--- src/rtl/sar_adc_ctrl.sv ---
// Successive-approximation ADC controller: drives trial codes into the R2R DAC
// and resolves one bit per step from the synchronized comparator output.
module sar_adc_ctrl #(
  parameter int WIDTH    = 8,
  parameter int SETTLE_W = 8
) (
  input  logic                clk,
  input  logic                rst,
  input  logic                start,
  input  logic                cont,
  input  logic [SETTLE_W-1:0] settle,
  input  logic                comp_in,
  output logic [WIDTH-1:0]    dac_code,
  output logic                busy,
  output logic                done,
  output logic [WIDTH-1:0]    result
);

  localparam int IDX_W = (WIDTH > 1) ? $clog2(WIDTH) : 1;

  typedef enum logic [2:0] {
    IDLE,
    SETTLE,
    SYNC0,
    SYNC1,
    DECIDE
  } state_t;

  state_t              state_reg, state_next;
  logic [1:0]          sync_reg;
  logic                comp_s;
  logic [IDX_W-1:0]    idx_reg, idx_next;
  logic [SETTLE_W-1:0] cnt_reg, cnt_next;
  logic [SETTLE_W-1:0] settle_l_reg, settle_l_next;
  logic [WIDTH-1:0]    dac_reg, dac_next;
  logic [WIDTH-1:0]    result_reg, result_next;
  logic                busy_reg, busy_next;
  logic                done_reg, done_next;

  assign comp_s   = sync_reg[1];
  assign dac_code = dac_reg;
  assign result   = result_reg;
  assign busy     = busy_reg;
  assign done     = done_reg;

  always_ff @(posedge clk) begin
    if (rst) begin
      state_reg    <= IDLE;
      sync_reg     <= '0;
      idx_reg      <= '0;
      cnt_reg      <= '0;
      settle_l_reg <= '0;
      dac_reg      <= '0;
      result_reg   <= '0;
      busy_reg     <= 1'b0;
      done_reg     <= 1'b0;
    end else begin
      state_reg    <= state_next;
      sync_reg     <= {sync_reg[0], comp_in};
      idx_reg      <= idx_next;
      cnt_reg      <= cnt_next;
      settle_l_reg <= settle_l_next;
      dac_reg      <= dac_next;
      result_reg   <= result_next;
      busy_reg     <= busy_next;
      done_reg     <= done_next;
    end
  end

  always_comb begin
    state_next    = state_reg;
    idx_next      = idx_reg;
    cnt_next      = cnt_reg;
    settle_l_next = settle_l_reg;
    dac_next      = dac_reg;
    result_next   = result_reg;
    busy_next     = busy_reg;
    done_next     = 1'b0;

    case (state_reg)
      IDLE: begin
        if (start || cont) begin
          settle_l_next       = settle;
          cnt_next            = settle;
          idx_next            = IDX_W'(WIDTH - 1);
          dac_next            = '0;
          dac_next[WIDTH-1]   = 1'b1;
          busy_next           = 1'b1;
          state_next          = SETTLE;
        end
      end
      SETTLE: begin
        if (cnt_reg == '0) state_next = SYNC0;
        else               cnt_next   = cnt_reg - SETTLE_W'(1);
      end
      // Two wait states cover the comparator synchronizer latency.
      SYNC0:   state_next = SYNC1;
      SYNC1:   state_next = DECIDE;
      DECIDE: begin
        if (!comp_s) dac_next[idx_reg] = 1'b0;
        if (idx_reg != '0) begin
          idx_next                         = idx_reg - IDX_W'(1);
          dac_next[idx_reg - IDX_W'(1)]    = 1'b1;
          cnt_next                         = settle_l_reg;
          state_next                       = SETTLE;
        end else begin
          result_next = dac_next;
          done_next   = 1'b1;
          busy_next   = 1'b0;
          state_next  = IDLE;
        end
      end
      default: state_next = IDLE;
    endcase
  end

endmodule

--- config.mk ---
export PLATFORM = asap7
export DESIGN_NAME = sar_adc_ctrl
export DESIGN_NICKNAME = d
export VERILOG_FILES = /design/src/rtl/sar_adc_ctrl.sv
export SDC_FILE = /design/constraint.sdc
export NUM_CORES = 1
export LEC_CHECK = 0
export BUFFER_PORTS_ARGS = -buffer_cell BUFx2_ASAP7_75t_R
export CAP_MARGIN = 20
export CORE_ASPECT_RATIO = 1.5
export CORE_MARGIN = 2
export CORE_UTILIZATION = 55
export CORNER = TC
export DETAILED_ROUTE_END_ITERATION = 8
export PLACE_DENSITY = 0.74
export SLEW_MARGIN = 20
export SYNTH_ARGS = -nofsm -noshare
export SYNTH_HDL_FRONTEND = slang
export SYNTH_SLANG_ARGS = --single-unit
export TNS_END_PERCENT = 10
--- constraint.sdc ---
# times in ps, capacitances in fF
create_clock -name clk -period 360 [get_ports clk]
set_clock_uncertainty 15 [all_clocks]
set_input_delay 72 -clock clk [delete_from_list [all_inputs] [get_ports clk]]
set_output_delay 72 -clock clk [all_outputs]
set_load 10 [all_outputs]
==> flow_summary.yaml, run 1 <==
logic_synthesis:
  synth_cell_types: 31
  yosys-top-cells-count: "42 x DFFHQNx1, 36 x INVx1, 25 x AO21x1"
  seq_area_frac_synth_pct: 38.08
  synthArstFlopShare_pct: 0
  yosys_warnings: 1
  syn_area_sq_um: 32.16
  syn_nets: 269
  syn-instance-count: 256
  ys_ff_latch: 42
  yosys.area.top_type: "DFFHQNx1"
  ys.flop_type: "DFFHQNx1"
  synth.avg_cell_area_sq_um: 0.1256
  synth_top_area_share_pct: 38.08
  synthTopCellsByArea: "DFFHQNx1 38%, OA211x2 8.7%, AO21x1 6.8%"
  synth_most_common_cell: "DFFHQNx1"
route:
  first_pass_iters: 4
  routed_via_density: 6.439
  wl_per_cell_microns: 1.693
  drcViolationCount: 0
  via_count: 2286
  drt_iter0_markers: 91
  wl_microns: 601
  drt.antenna.violating_nets: 0
setup_path:
  crit_buf_inv: 0
  slowest_delay_ps: 76
  critPathRequiredTime_ps: 385
  path_max_fanout: 9
  critPathTopFamily: "compound AO/OA/AOI/OAI gates"
  endpoint_kind: "flip-flop"
  cp.arrival_ps: 326
  start_kind: "flip-flop"
  crit_slowest_cell: "DFFHQNx1"
  critPathKind: "reg2reg"
  path_cells: "AND5x2 > AND4x2 > OAI21x1 > OA211x2 > OAI22x1"
placement:
  dp_hpwl_microns: 454.9
  gp_congestion: 0.5221
  numPortBuffers: 30
finish:
  drive_above_1_share_pct: 36.93
  diodes: 0
  seq_area_sq_um: 12.25
  multi_input_area_sq_um: 17.01
  nets: 299
  fillers: 330
  area_growth_pct: 14.55
clock_tree:
  cts_buffers: 5
  ctsResizeCount: 0
  clk_path_buf_depth: 2
  clkTransAtPathRegs_ps: 42
  cts_tree: "done"
  h-tree-depth: 2
  postCtsSetupBuffers: 0
  cts-hold-fix-buffers: 0
  clk_root_buffer_cell: "BUFx2"
  numClockSinks: 42
  clk_latency_ps: 56
die:
  top_level_ports: 31
  rows: 34
  core_sq_um: 56.51
  die_w_microns: 10.24
  die_h_microns: 13.37
  die-area_sq_um: 136.9
  start_util_pct: 56.91
timing:
  setup_viol: 0
  slew_headroom_pct: 52.00
  holdWs_ps: 11.77
  min_period_ps: 301.9
  rsz0062_at_grt: "no"
  tns_ps: 0
  max_freq_mhz: 3312
  maxSlewViolCount: 0
  timing.final.crit_share_pct: 83.86
  worst_pin_slew_ps: 153.6
  hold_viol: 0
grt:
  grt_use_m2_pct: 10.56
  grt_max_degree: 27
  grt_usage_pct: 5.521
  grt_pass1_vias: 2192
  grtUsagem4_pct: 1.957
  gr-total-overflow: 0
  grt_pass1_wl_microns: 992
  gr-max-usage-layer: "M3"
  m3_usage_pct: 12.43
pwr:
  p_clk_share_pct: 25.5
  swShare_pct: 31.23
  power.density_nw_per_um2: 11130
  internal-power_uw: 282.1
  pwr-share-comb_pct: 31.9
  p_leak_uw: 0.03184
  irDropWorstVdd_v: 0.002605
  p_seq_share_pct: 42.6
  p_switching_uw: 128.1
outcome:
  outcome: "complete, no violations"
hold_path:
  hp-class: "in2reg"
job:
  drv_cap: 0
-- cell usage in the layout, fill, tap and decap left out, types with 2 or more instances in the layout --
cell type  netlist  final
OR2x2           10     10
OA21x2          10     10
NOR2x1          14     14
OR4x1            2      2
OAI21x1          2      2
OR3x1            9      9
BUFx3            4      7
AND2x2           7      7
AO21x1          25     25
BUFx2            8     35
AND3x1           9      9
AOI21x1          8      8
AO32x1           2      2
XNOR2x2          2      2
NAND2x1         17     17
OA211x2         24     24
NAND2x2          2      2
AO221x1          6      6
INVx1           36     36
OAI22x1          6      6
DFFHQNx1        42     42
-- worst reg2reg max path: stages, from the launching register on --
cell	delay [ps]
DFFHQNx1	76
AND5x2	52
AND4x2	42
OAI21x1	31
OA211x2	54
OAI22x1	15
-- path summary, 6_finish.rpt --
check	endpoint	start	slack, ps	cells past startpoint
setup / recovery	cnt_reg[7]$_SDFFE_PP0P_	cnt_reg[0]$_SDFFE_PP0P_	58	5
hold / removal	sync_reg[0]$_SDFF_PP0_	comp_in	12	2
hold reg to reg	sync_reg[1]$_SDFF_PP0_	sync_reg[0]$_SDFF_PP0_	34	1
setup reg to reg	cnt_reg[7]$_SDFFE_PP0P_	cnt_reg[0]$_SDFFE_PP0P_	58	5
-- layer usage --
| layer | wire, microns | vias to the layer above |
|---|---|---|
| M1 | - | 937 |
| M2 | 206 | 1224 |
| M3 | 324 | 111 |
| M4 | 57 | 14 |
| M5 | 12 | 0 |
| M6 | 0 | 0 |
| M7 | 0 | - |
-- area by class of cell --
type / instances / share of cell area (%)
multi-input combinational: 163 / 46.18
inverter: 37 / 4.551
sequential: 42 / 33.24
tap: 68 / 5.382
timing repair buffer: 37 / 7.598
clock buffer: 8 / 3.047
-- per-stage QoR --
step / total power (uW) / utilization (%) / cell area, sq um / instances / setup slack (ps)
CTS: 411.4 / 65.20 / 36.84 / 355 / 60.18
detailed placement: 311.1 / 63.21 / 35.72 / 347 / 63.80
finish: 410.2 / 65.20 / 36.84 / 355 / 58.10
global route: 422.8 / 65.20 / 36.84 / 355 / 48.41
floorplan: 295.4 / - / 32.16 / 256 / 80.55
global placement: 310.7 / 63.21 / 35.72 / 347 / 62.96
-- cell families after synthesis --
| family | after synthesis | share of synthesized area (%) |
|---|---|---|
| AOI/OAI and AO/OA | 85 | 29.33 |
| xor gates and xnor gates | 3 | 1.496 |
| buffers and inverters | 51 | 9.021 |
| DFF | 42 | 38.08 |
| and+or+nand+nor | 75 | 22.08 |
-- power groups by stage --
stage	registers, uW	logic [uW]	clock network [uW]
after floorplan	179	117	0
after global placement	181	130	0
after detailed placement	181	130	0
after CTS	175	131	106
after global routing	176	137	110
final	175	131	105
Power figures use the tool's default switching activity.
==> run 2: changes to the inputs <==
Settings changed: ABC_AREA set to 1, CORE_UTILIZATION 55 to 53.
Clock period 360 ps to 272 ps, I/O delays scaled along.
==> flow_summary.yaml, run 2 <==
clock_tree:
  cts_tree: "done"
  cts_buffers: 5
  clk_latency_ps: 54
  clk_path_buf_depth: 2
  clkTransAtPathRegs_ps: 38
  clk_root_buffer_cell: "BUFx2"
  numClockSinks: 42
  h-tree-depth: 2
finish:
  layout.cells.non_filler: 426
  area_growth_pct: 21.04
  final_util_pct: 67.55
  drive_above_1_share_pct: 34.75
  seq_area_sq_um: 12.28
  nets: 366
  final_cell_mix: "43 x BUFx2, 40 x DFFHQNx1, 36 x INVx1, 32 x AOI21x1, 31 x BUFx3"
  fillers: 370
  multi_input_area_sq_um: 20.91
  mostFrequentLayoutCell: "BUFx2"
  diodes: 0
route:
  drcViolationCount: 0
  routed_via_density: 5.915
  wl_microns: 674
  drt.antenna.violating_nets: 0
  drt_iter0_markers: 43
  wl_per_cell_microns: 1.582
  via_count: 2520
  first_pass_iters: 4
timing:
  slew_headroom_pct: 72.33
  holdWs_ps: 3.857
  setup_slack_ps: 7.630
  maxSlewViolCount: 0
  min_period_ps: 264.4
  tns_ps: 0
  worst_pin_slew_ps: 88.53
  rsz0062_at_grt: "yes"
  timing.final.crit_share_pct: 97.20
  max_freq_mhz: 3783
  setup_viol: 0
  hold_viol: 0
setup_path:
  r2r_slack_ps: 8
  crit_path_start: "state_reg[0]$_SDFFE_PP0P_"
  start_kind: "flip-flop"
  regToRegStartpoint: "state_reg[0]$_SDFFE_PP0P_"
  rr_endpoint: "cnt_reg[5]$_SDFFE_PP0P_"
  cp.arrival_ps: 304
  rr_worst_depth: 8
  critPathKind: "reg2reg"
  critPathRequiredTime_ps: 311
  path_max_fanout: 5
  endpoint: "cnt_reg[5]$_SDFFE_PP0P_"
  endpoint_kind: "flip-flop"
hold_path:
  hp-class: "in2reg"
  holdPathStages: 3
logic_synthesis:
  synth_most_common_cell: "DFFHQNx1"
  yosys.area.top_type: "DFFHQNx1"
  yosys-top-cells-count: "42 x DFFHQNx1, 36 x INVx1, 32 x AOI21x1"
  synthArstFlopShare_pct: 0
  syn-instance-count: 288
  synth_cell_types: 31
  syn_area_sq_um: 36.03
  synthTopCellsByArea: "DFFHQNx1 34%, AOI21x1 10%, OAI21x1 7.8%"
  seq_area_frac_synth_pct: 33.99
  yosys_warnings: 1
  synth.avg_cell_area_sq_um: 0.1251
  syn_nets: 301
  ys.flop_type: "DFFHQNx1"
  synth_top_area_share_pct: 33.99
  ys_ff_latch: 42
grt:
  grt_max_degree: 20
  gr-total-overflow: 0
  grt_pass1_wl_microns: 1116
  grt_usage_pct: 5.740
  grt_pass1_vias: 2422
pwr:
  p_leak_uw: 0.03703
  power.density_nw_per_um2: 14700
  irDropWorstVdd_v: 0.003335
placement:
  dp_hpwl_microns: 542
  gp_congestion: 0.5438
  dp.cells: 406
  numPortBuffers: 30
  pre_cts_ws_ps: 6.002
die:
  rows: 36
  die-area_sq_um: 151.3
  top_level_ports: 31
  start_util_pct: 55.80
  die_h_microns: 14.10
  core_sq_um: 64.56
  die_w_microns: 10.73
job:
  drv_cap: 0
outcome:
  outcome: "complete, no violations"
[run 2: cell types whose count changed in the layout (fill, tap and decap cells not counted), moves of 9 or more]
cell / delta
AOI21x1: +24
BUFx3: +24
NAND2x1: +12
NOR2x1: +13
NOR2x2: +10
OA211x2: -24
OAI21x1: +22
OR2x2: -9
[run 2: area by class of cell]
type                            count  share of cell area, %
Clock buffer                        8                  1.739
Sequential cell                    42                  28.15
Timing Repair Buffer               71                  13.41
Multi-Input combinational cell    195                  47.94
Tap cell                           72                  4.814
Inverter                           38                  3.945
[run 2: kinds of logic (layout without fill, tap and decap cells)]
kind of cell              after synthesis  after routing  share of synthesized area [%]
and+or+nand+nor                        99             99                          28.57
AOI/OAI and AO/OA                      93             93                          28.13
buffers and inverters                  51            117                          7.972
DFF                                    42             42                          33.99
xor gates and xnor gates                3              3                          1.335
[run 2: metal layers]
metal	global-route usage [%]	share of wire, %	wire, microns
M3	12.97	56	379
M4	1.957	5.5	37
M7	0	0	0
M2	10.09	32	219
M6	0	0	0
M5	2.715	5.5	37
[run 2: how the worst min path moves through the flow]
stage / from / endpoint / slack (ps)
after global routing: settle[6] / settle_l_reg[6]$_SDFFE_PP0P_ / 0.09
after global placement: sync_reg[0]$_SDFF_PP0_ / sync_reg[1]$_SDFF_PP0_ / 35
after detailed placement: sync_reg[0]$_SDFF_PP0_ / sync_reg[1]$_SDFF_PP0_ / 35
after CTS: settle[2] / settle_l_reg[2]$_SDFFE_PP0P_ / 0.7
final: settle[6] / settle_l_reg[6]$_SDFFE_PP0P_ / 4
after floorplan: sync_reg[0]$_SDFF_PP0_ / sync_reg[1]$_SDFF_PP0_ / 34
[run 2: where the power goes]
| part | switching [uW] | internal (uW) | leakage [uW] |
|---|---|---|---|
| clock | 59.3 | 44.3 | 0.000853 |
| combinational | 173 | 125 | 0.0267 |
| sequential | 21.0 | 218 | 0.00950 |
| total | 254 | 387 | 0.0370 |
[run 2: timing repair]
action,in CTS,in global routing
gates resized for setup,0,2
hold buffers,1,6
endpoints found under the hold margin,1,6
setup endpoints to repair,0,8
setup buffers,0,5
[run 2: critical path, stage by stage (launching register included)]
cell and delay (ps):
DFFHQNx2 80, BUFx3 29, NAND3x1 23, NOR2x1 24
NOR2x2 14, OAI21x1 20, BUFx6f 26, NOR2x1 17
NOR2x2 13
[run 2: metrics by stage]
step | area (sq um) | power (uW)
floorplan | 36.03 | 479.9
global placement | 41.87 | 533.8
detailed placement | 41.87 | 535.6
CTS | 42.70 | 632.9
global route | 43.61 | 662.3
finish | 43.61 | 640.9
